$ cat src/rtl/instr_fetch_unit_if.sv
// Purpose: bundles the ROM port, decode handshake and redirect/stall controls of the fetch unit.
// Latency: none (wires only).
// Backpressure: decode applies backpressure through ir_ready; execute redirects via jump_en/jump_addr.
// Ports (master = fetch unit side):
//   rom_addr/rom_data         ROM address out, combinational read data in
//   jump_en/jump_addr/stall   redirect and fetch-inhibit controls in
//   ir_valid/ir_ready         instruction handshake to decode
//   ir_opcode/ir_operand/ir_pc assembled instruction to decode
interface instr_fetch_unit_if #(
    parameter int ADDR_W = 8,
    parameter int DATA_W = 8
);
    logic [ADDR_W-1:0] rom_addr;
    logic [DATA_W-1:0] rom_data;
    logic              jump_en;
    logic [ADDR_W-1:0] jump_addr;
    logic              stall;
    logic              ir_valid;
    logic              ir_ready;
    logic [DATA_W-1:0] ir_opcode;
    logic [DATA_W-1:0] ir_operand;
    logic [ADDR_W-1:0] ir_pc;

    modport master (
        output rom_addr,
        input  rom_data,
        input  jump_en,
        input  jump_addr,
        input  stall,
        output ir_valid,
        input  ir_ready,
        output ir_opcode,
        output ir_operand,
        output ir_pc
    );

    modport slave (
        input  rom_addr,
        output rom_data,
        output jump_en,
        output jump_addr,
        output stall,
        input  ir_valid,
        output ir_ready,
        input  ir_opcode,
        input  ir_operand,
        input  ir_pc
    );
endinterface

$ cat src/rtl/instr_fetch_unit.sv
// Purpose: PC + fetch FSM assembling 1/2-byte instructions from a combinational ROM for decode.
// Latency: 1-byte instr valid 1 cycle after fetch starts, 2-byte after 2; 1 bubble after a jump.
// Backpressure: instruction held stable while ir_ready=0; next opcode fetched in the accept cycle.
// Ports: clk, rst (sync, active-high), bus (instr_fetch_unit_if.master).
// Optional: define IFU_STATS_EN to add output fetch_count[15:0], a saturating count of
//   accepted instructions, cleared only by rst.
module instr_fetch_unit #(
    parameter int                ADDR_W   = 8,
    parameter int                DATA_W   = 8,
    parameter logic [ADDR_W-1:0] RESET_PC = '0
) (
    input  logic                 clk,
    input  logic                 rst,
    instr_fetch_unit_if.master   bus
`ifdef IFU_STATS_EN
    ,
    output logic [15:0]          fetch_count
`endif
);

    typedef enum logic [1:0] {
        FETCH_OP  = 2'd0,
        FETCH_ARG = 2'd1,
        HOLD      = 2'd2
    } state_t;

    state_t            state_q, state_n;
    logic [ADDR_W-1:0] pc_q, pc_n;
    logic              valid_q, valid_n;
    logic [DATA_W-1:0] opcode_q, opcode_n;
    logic [DATA_W-1:0] operand_q, operand_n;
    logic [ADDR_W-1:0] irpc_q, irpc_n;

    logic              accept;
    logic              two_byte;

    assign bus.rom_addr   = pc_q;
    assign bus.ir_valid   = valid_q;
    assign bus.ir_opcode  = opcode_q;
    assign bus.ir_operand = operand_q;
    assign bus.ir_pc      = irpc_q;

    assign accept   = valid_q & bus.ir_ready;
    assign two_byte = bus.rom_data[DATA_W-1];

    always_ff @(posedge clk) begin
        if (rst) begin
            state_q   <= FETCH_OP;
            pc_q      <= RESET_PC;
            valid_q   <= 1'b0;
            opcode_q  <= '0;
            operand_q <= '0;
            irpc_q    <= '0;
        end else begin
            state_q   <= state_n;
            pc_q      <= pc_n;
            valid_q   <= valid_n;
            opcode_q  <= opcode_n;
            operand_q <= operand_n;
            irpc_q    <= irpc_n;
        end
    end

    always_comb begin
        state_n   = state_q;
        pc_n      = pc_q;
        valid_n   = valid_q;
        opcode_n  = opcode_q;
        operand_n = operand_q;
        irpc_n    = irpc_q;

        // An opcode fetch starts either from idle or in the cycle the held
        // instruction is accepted, so back-to-back 1-byte instrs run at 1/cycle.
        if ((state_q == FETCH_OP && !bus.stall) ||
            (state_q == HOLD && bus.ir_ready && !bus.stall)) begin
            opcode_n = bus.rom_data;
            irpc_n   = pc_q;
            pc_n     = pc_q + ADDR_W'(1);
            if (two_byte) begin
                valid_n = 1'b0;
                state_n = FETCH_ARG;
            end else begin
                operand_n = '0;
                valid_n   = 1'b1;
                state_n   = HOLD;
            end
        end else if (state_q == FETCH_ARG) begin
            // stall is deliberately ignored: a started instruction completes.
            operand_n = bus.rom_data;
            pc_n      = pc_q + ADDR_W'(1);
            valid_n   = 1'b1;
            state_n   = HOLD;
        end else if (state_q == HOLD && bus.ir_ready) begin
            valid_n = 1'b0;
            state_n = FETCH_OP;
        end

        // Redirect overrides everything; a same-cycle handshake still counts
        // as accepted but the fetch-on-accept above is discarded.
        if (bus.jump_en) begin
            pc_n    = bus.jump_addr;
            valid_n = 1'b0;
            state_n = FETCH_OP;
        end
    end

`ifdef IFU_STATS_EN
    always_ff @(posedge clk) begin
        if (rst) begin
            fetch_count <= '0;
        end else if (accept && fetch_count != 16'hFFFF) begin
            fetch_count <= fetch_count + 16'd1;
        end
    end
`else
    logic unused_accept;
    assign unused_accept = accept;
`endif

endmodule

$ cat src/flat_wrapper.sv
// flat-port wrapper written by rule: the top's interface ports become plain ports
module instr_fetch_unit_flat 
#(
    parameter int                ADDR_W   = 8,
    parameter int                DATA_W   = 8,
    parameter logic [ADDR_W-1:0] RESET_PC = '0
)
  (clk, rst, bus_rom_addr, bus_rom_data, bus_jump_en, bus_jump_addr, bus_stall, bus_ir_valid, bus_ir_ready, bus_ir_opcode, bus_ir_operand, bus_ir_pc);
  instr_fetch_unit_if #(.ADDR_W(ADDR_W), .DATA_W(DATA_W)) bus_i ();
  input  logic clk;
  input  logic rst;
  output wire logic [$bits(bus_i.rom_addr)-1:0] bus_rom_addr;
  input wire logic [$bits(bus_i.rom_data)-1:0] bus_rom_data;
  input wire logic [$bits(bus_i.jump_en)-1:0] bus_jump_en;
  input wire logic [$bits(bus_i.jump_addr)-1:0] bus_jump_addr;
  input wire logic [$bits(bus_i.stall)-1:0] bus_stall;
  output wire logic [$bits(bus_i.ir_valid)-1:0] bus_ir_valid;
  input wire logic [$bits(bus_i.ir_ready)-1:0] bus_ir_ready;
  output wire logic [$bits(bus_i.ir_opcode)-1:0] bus_ir_opcode;
  output wire logic [$bits(bus_i.ir_operand)-1:0] bus_ir_operand;
  output wire logic [$bits(bus_i.ir_pc)-1:0] bus_ir_pc;
  assign bus_rom_addr = bus_i.rom_addr;
  assign bus_i.rom_data = bus_rom_data;
  assign bus_i.jump_en = bus_jump_en;
  assign bus_i.jump_addr = bus_jump_addr;
  assign bus_i.stall = bus_stall;
  assign bus_ir_valid = bus_i.ir_valid;
  assign bus_i.ir_ready = bus_ir_ready;
  assign bus_ir_opcode = bus_i.ir_opcode;
  assign bus_ir_operand = bus_i.ir_operand;
  assign bus_ir_pc = bus_i.ir_pc;
  instr_fetch_unit #(.ADDR_W(ADDR_W), .DATA_W(DATA_W), .RESET_PC(RESET_PC)) u_core (.clk(clk), .rst(rst), .bus(bus_i));
endmodule
$ cat config.mk
export PLATFORM = asap7
export DESIGN_NAME = instr_fetch_unit_flat
export DESIGN_NICKNAME = d
export VERILOG_FILES = /design/src/rtl/instr_fetch_unit_if.sv /design/src/rtl/instr_fetch_unit.sv /design/src/flat_wrapper.sv
export SDC_FILE = /design/constraint.sdc
export NUM_CORES = 1
export LEC_CHECK = 0
export BUFFER_PORTS_ARGS = -buffer_cell BUFx4_ASAP7_75t_R
export CORE_ASPECT_RATIO = 0.6
export CORE_MARGIN = 1.5
export CORE_UTILIZATION = 40
export CORNER = TC
export CTS_CLUSTER_SIZE = 16
export DETAILED_ROUTE_END_ITERATION = 10
export GPL_TIMING_DRIVEN = 0
export MAX_ROUTING_LAYER = M5
export PLACE_DENSITY = 0.65
export SLEW_MARGIN = 20
export SYNTH_ARGS = -nofsm -noshare
export SYNTH_HDL_FRONTEND = slang
export SYNTH_SLANG_ARGS = --single-unit
$ cat constraint.sdc
# times in ps, capacitances in fF
create_clock -name clk -period 239 [get_ports clk]
set_clock_uncertainty 10 [all_clocks]
set_input_delay 11.95 -clock clk [delete_from_list [all_inputs] [get_ports clk]]
set_output_delay 11.95 -clock clk [all_outputs]
set_load 2 [all_outputs]
==> results of run 1 <==
-- metal layers --
layer / vias up / part of all wire
M5: 0 / 0.067
M3: 114 / 0.38
M4: 43 / 0.091
M7: - / 0
M6: 0 / 0
M1: 821 / -
M2: 998 / 0.46
-- power breakdown --
group,total [W],leakage [nW],internal (W),switching (W)
combinational,0.0000921,24.2,0.0000521,0.0000401
clock,0.000106,0.853,0.0000504,0.0000558
sequential,0.000184,7.68,0.000179,0.00000499
-- path summary, 6_finish.rpt --
kind	to	from	depth (start not counted)	slack [ps]
worst max-delay path	u_core.bus.rom_addr[4]	u_core.bus.rom_addr[0]	6	2
worst min-delay path	u_core.state_q[1]	bus_ir_ready	3	7
worst max register to register	u_core.bus.rom_addr[4]	u_core.bus.rom_addr[0]	6	2
worst min register to register	u_core.bus.ir_opcode[7]	u_core.bus.ir_opcode[7]	1	49
-- stage by stage --
step | hold slack, ps | instance area, um2 | instances | utilization
final | 7.28 | 34.0 | 333 | 0.607
after global routing | 4.54 | 34.0 | 333 | 0.607
after CTS | 6.58 | 33.4 | 327 | 0.596
after detailed placement | 39.1 | 30.2 | 287 | 0.540
after global placement | 39.0 | 30.2 | 287 | 0.540
after floorplan | 11.9 | 23.6 | 192 | -
-- cells in the mapped netlist, drive strengths merged (5+ instances only) --
cell type and number:
AND3 5, AO32 5, AOI21 8, BUF 11, DFFHQN 34, INV 41
NAND2 19, NOR2 7, OA21 7, OA211 18, OR2 10, OR3 9
-- cell type report --
| type | instances | area [um2] |
|---|---|---|
| fillers | 362 | 22.0 |
| inverters | 41 | 1.79 |
| clock buffers | 8 | 0.758 |
| plain buffers | 11 | 0.962 |
| flip-flops and latches | 34 | 9.93 |
| repair buffers | 91 | 8.30 |
| well taps | 42 | 1.22 |
| multi-input cells | 106 | 11.0 |
-- cells by family (layout without fill, tap and decap cells) --
logic type / count (synthesis) / after routing / synth area share
compound gates: 47 / 47 / 0.239
xor+xnor: 1 / 1 / 0.00741
buf+inv: 52 / 151 / 0.114
flops: 34 / 34 / 0.420
simple gates: 58 / 58 / 0.220
-- timing repair --
action	in CTS	in global routing
setup endpoints to repair	1	19
resized for setup	1	4
pin swaps	2	2
hold buffers	30	0
hold endpoints to repair	18	0
setup buffers	2	6
-- tightest hold or removal path: cells and delay by family --
kind	cells	cell delay (ps)
compound gates	2	53
buf+inv	1	20
-- flip-flops by register name, indices dropped and copies added (netlist names) --
name and flops:
u_core.bus.ir_pc 8, u_core.state_q 2, u_core.bus.rom_addr 8, u_core.bus.ir_opcode 8
u_core.bus.ir_operand 8
==> impl_results.md, run 1 <==
* PortBufs at 53
* Area delta synth->final at 44.0%
* M2 GRT Util at 0.147
* Number of global-route vias before repair at approximately 1.8k
* RSZ-0062 raised after global routing: yes
* Max Cap Viol at 0
* Critical Path End Type: flip-flop
* Setup TNS at 0 ps
* M3 wire len at about 210 um
* Worst path bufs/invs at 2
* CTS sink cnt at 34
* Worst slew pin tran at roughly 80 ps
* Detail Placement HPWL at between 400 and 500 um
* Initial Util at 0.421
* Clock Latency Late Sink at ~52 ps
* Most common cell after layout, fill and taps aside: BUFx4
* Grt M3 use at 0.0944
* Wl on M2 at between 200 and 300 um
* DP Worst Slack at -4.89 ps
* CP required at between 200 and 300 ps
* Post-route minimum period at about 240 ps
* # diodes at 0
* Outcome: finished, final reports clean
* CTS clock-pin slew for the worst setup and hold paths at between 30 and 40 ps
* P per Cell Area at between 10000 and 15000 nW/um2
* M4 Usage GRT at 0.0294
* Final period util at 0.992
* Final WS setup at approximately 1.8 ps
* Crit-path slowest cell: DFFHQNx1
* Yosys reg bits at 34
* Core Area at approximately 56 um2
* GR Util All Layers at 0.0785
* DRC at 0
* GR Overflow Total at 0
* Die height at around 9.0 um
* WS Path Type: flip-flop to flip-flop
* Num ports at 54
* Vias per std cell at slightly below 6
* Top area cells in the synthesized netlist: DFFHQNx1, OA211x2, INVx1, NAND2x1, AOI21x1
* Max clock buf depth at 2
* Top_reg_cell synth: DFFHQNx1
* FP Rows at 21
* F_max at about 4.2 GHz
* CTS tree: built
* Crit Path Max Fanout at 7
* M4 WL post-DR at 50 um
* Total power at between 0.0003 and 0.0004 W
* Synth Net Count at 213
* Die Area at around 120 um2
* Root Driver: BUFx2
* Global-route wire length before repair at approximately 900 um
* Yosys top cell by area: DFFHQNx1
* Busiest grt layer: M2
* Synth Cell Area at approximately 24 um2
* Final wirelength at 552 um
* Antenna Violating Nets Remaining at 0
* Max-slew headroom at 0.750
* Cell variety after synth at 26
* Final net count at 311
* Worst hold path class: primary input to flip-flop
* CP peak stage delay at 58 ps
* H-tree lvl count at 2
* Crit path DAT at ~270 ps
* GPL Wtd Cong at 0.555
* Commonest non-fill, non-tap cells in the layout: BUFx4, BUFx2, INVx1
* Fin. max-slew vios at 0
* Via count at 1976
* Cell family with most CP delay: simple AND/OR/NAND/NOR gates
* Leakage Power at ~33 nW
* Post-synthesis sequential area ratio at 0.420
* DR WL/cell at 1.66 um
* Die width at 12.9 um
* Fraction of registers with async set/reset at 0
* Maximum VDD drop at ~5100 uV
* Mapped Avg Cell Area at 0.123 um2
* Drt pass-1 iters at 2
* Yosys warns at 1
* Crit path launch type: flip-flop
* Cells after Synth at around 190
* Largest net degree at the start of global routing at 11
* Share of the synthesized area in the top cell type at 0.420
* Final-report hold violation count at 0
* Final setup vio count at 0
* CP cell instances: BUFx6f, OR4x1, BUFx3, NAND2x1, AO32x1, OA21x2
* Num CTS Buffers at 5
* Share of cells above drive strength 1 at 0.526
* DR iter-0 viols at 40
No activity file was read; power rests on OpenSTA's default activity.
==> run 2: changes to the inputs <==
- CORE_UTILIZATION: 40 -> 52
- PLACE_DENSITY: 0.65 -> 0.8
- clock period: 239 -> 230 ps (I/O delays scaled with it)
==> run 2 against run 1 <==
Die area fell by 17%; sequential share of layout area rose by 0.85 points; first-iteration DRC count rose by 73%; highest routed layer unchanged; non-clock buffer count fell by 7; largest power group unchanged; critical path type unchanged; sequential power rose by 4%.
==> impl_results.md, run 2 (same netlist as run 1, synthesis figures left out) <==
* Outcome: finished, final reports clean (unchanged)
* RSZ-0062 raised after global routing: yes (unchanged)
* Worst r2r path cells at 5 (was 6)
* DR WL/cell at 1.70 um (was 1.66 um)
* Number of global-route vias before repair at 1873 (was 1834)
* Crit path launch type: flip-flop (unchanged)
* Max Cap Viol at 0 (unchanged)
* Cell Area, Placed at 30.1 um2 (was 30.2 um2)
* Final wirelength at 543 um (was 552 um)
* Most common cell after layout, fill and taps aside: BUFx4 (unchanged)
* Vias per std cell at 6.23 (was 5.93)
* CTS sink cnt at 34 (unchanged)
* Maximum VDD drop at 3730 uV (was 5080 uV)
* Total power at 0.000370 W (was 0.000382 W)
* CTS tree: built (unchanged)
* H-tree lvl count at 2 (unchanged)
* M4 Usage GRT at 0.0291 (was 0.0294)
* Num ports at 54 (unchanged)
* Clock Latency Late Sink at 51 ps (was 52 ps)
* Final setup vio count at 0 (unchanged)
* M2 GRT Util at 0.177 (was 0.147)
* Fillers at 219 (was 362)
* Final net count at 304 (was 311)
* Die height at 8.22 um (was 8.95 um)
* Initial Util at 0.562 (was 0.421)
* Drt pass-1 iters at 4 (was 2)
* Fin. max-slew vios at 0 (unchanged)
* Worst hold path class: primary input to flip-flop (unchanged)
* Finished Core Util at 0.785 (was 0.607)
* GPL Wtd Cong at 0.562 (was 0.555)
* GR Util All Layers at 0.0921 (was 0.0785)
* Final WS setup at 1.95 ps (was 1.80 ps)
* Max clock buf depth at 2 (unchanged)
* Worst slew pin tran at 77.3 ps (was 79.9 ps)
* DRC at 0 (unchanged)
* Final-report hold violation count at 0 (unchanged)
* Hold EP: u_core.bus.rom_addr[7] (was u_core.state_q[1])
* CP startpoint: u_core.bus.rom_addr[3] (was u_core.bus.rom_addr[0])
* Grt M3 use at 0.114 (was 0.0944)
* Finished Cell Area at 33.0 um2 (was 34.0 um2)
* Antenna Violating Nets Remaining at 0 (unchanged)
* Max-slew headroom at 0.758 (was 0.750)
* Crit Path Max Fanout at 6 (was 7)
* Root Driver: BUFx2 (unchanged)
* Final period util at 0.992 (about the same)
* Die Area at 96.1 um2 (was 116 um2)
* P per Cell Area at 11200 nW/um2 (about the same)
* Die width at 11.7 um (was 12.9 um)
* FP Rows at 18 (was 21)
* GR Overflow Total at 0 (unchanged)
* F_max at 4.39 GHz (was 4.22 GHz)
* PortBufs at 53 (unchanged)
* CTS clock-pin slew for the worst setup and hold paths at 31 ps (about the same)
* Post-route minimum period at 228 ps (was 237 ps)
* DR iter-0 viols at 69 (was 40)
* Core Area at 42.0 um2 (was 56.0 um2)
* Area delta synth->final at 39.7% (was 44.0%)
* Hold Crit Depth at 4 (was 3)
* Share of cells above drive strength 1 at 0.512 (was 0.526)
* DP Worst Slack at -14.5 ps (was -4.89 ps)
* Commonest non-fill, non-tap cells in the layout: BUFx4, INVx1, BUFx2 (was BUFx4, BUFx2, INVx1)
* Global-route wire length before repair at 874 um (was 878 um)
* Largest net degree at the start of global routing at 11 (unchanged)
* Busiest grt layer: M2 (unchanged)
* Via count at 1988 (was 1976)
* Reg-to-Reg Start: u_core.bus.rom_addr[3] (was u_core.bus.rom_addr[0])
* # diodes at 0 (unchanged)
* Num CTS Buffers at 5 (unchanged)
* Critical Path End Type: flip-flop (unchanged)
* Detail Placement HPWL at 410 um (was 419 um)
* Reg-to-Reg End: u_core.bus.rom_addr[4] (unchanged)
* Crit path DAT at 257 ps (was 268 ps)
* CP required at 259 ps (was 270 ps)
* WS Path Type: flip-flop to flip-flop (unchanged)
* Slack of the worst reg-to-reg path at 2 ps (about the same)
* Leakage Power at 31.5 nW (was 32.7 nW)
* Critical hold path startpoint: bus_stall (was bus_ir_ready)
run 2: cell count changes in the layout (fill, tap and decap cells not counted):
cell / before / now
DFFHQNx1: 33 / 34
DFFHQNx2: 1 / 0
BUFx2: 44 / 39
BUFx4f: 1 / 0
BUFx10: 1 / 0
BUFx6f: 2 / 1
AO21x2: 1 / 2
AO21x1: 1 / 0
run 2: routing by layer:
layer	share of wire	wire length, um
M2	0.41	220
M3	0.41	221
M4	0.12	65
M5	0.064	35
M6	0	0
M7	0	0
run 2: worst max-delay path: stages (launching register included):
cell and delay (ps):
DFFHQNx1 64, OR4x1 58, BUFx3 28, NAND2x1 9
AO32x1 25, OA21x2 21
run 2: metrics by stage:
step	hold slack [ps]	TNS, ps	std cells
after floorplan	11.4	0	192
after CTS	1.65	-7.30	319
after detailed placement	38.4	-50.0	281
after global placement	38.3	-60.4	281
final	1.70	0	319
after global routing	0.638	-7.93	319
run 2: area by class of cell:
cell class / count / area, um2 / area share
inverters: 41 / 1.79 / 0.0544
repair buffers: 85 / 7.83 / 0.237
clock buffers: 7 / 0.510 / 0.0155
well taps: 36 / 1.05 / 0.0318
flip-flops and latches: 34 / 9.91 / 0.301
plain buffers: 10 / 0.846 / 0.0256
multi-input cells: 106 / 11.0 / 0.335
run 2: worst max-delay path by stage:
stage,cells after the start,end
floorplan,4,u_core.bus.rom_addr[7]
finish,5,u_core.bus.rom_addr[4]
global placement,4,u_core.bus.rom_addr[7]
global route,5,u_core.bus.rom_addr[4]
detailed placement,4,u_core.bus.rom_addr[7]
CTS,5,u_core.bus.rom_addr[7]
run 2: power by group:
group	internal, W	total [W]	switching (W)
clock network	0.0000307	0.0000852	0.0000545
logic	0.0000520	0.0000938	0.0000418
registers	0.000186	0.000191	0.00000480
total	0.000268	0.000370	0.000101
run 2: repair_timing:
item / in CTS / in global routing
pin swaps: 4 / 1
endpoints found under the hold margin: 18 / 0
setup buffers: 5 / 1
hold buffers: 26 / 0
resized for setup: 5 / 2
endpoints found under the setup margin: 17 / 8
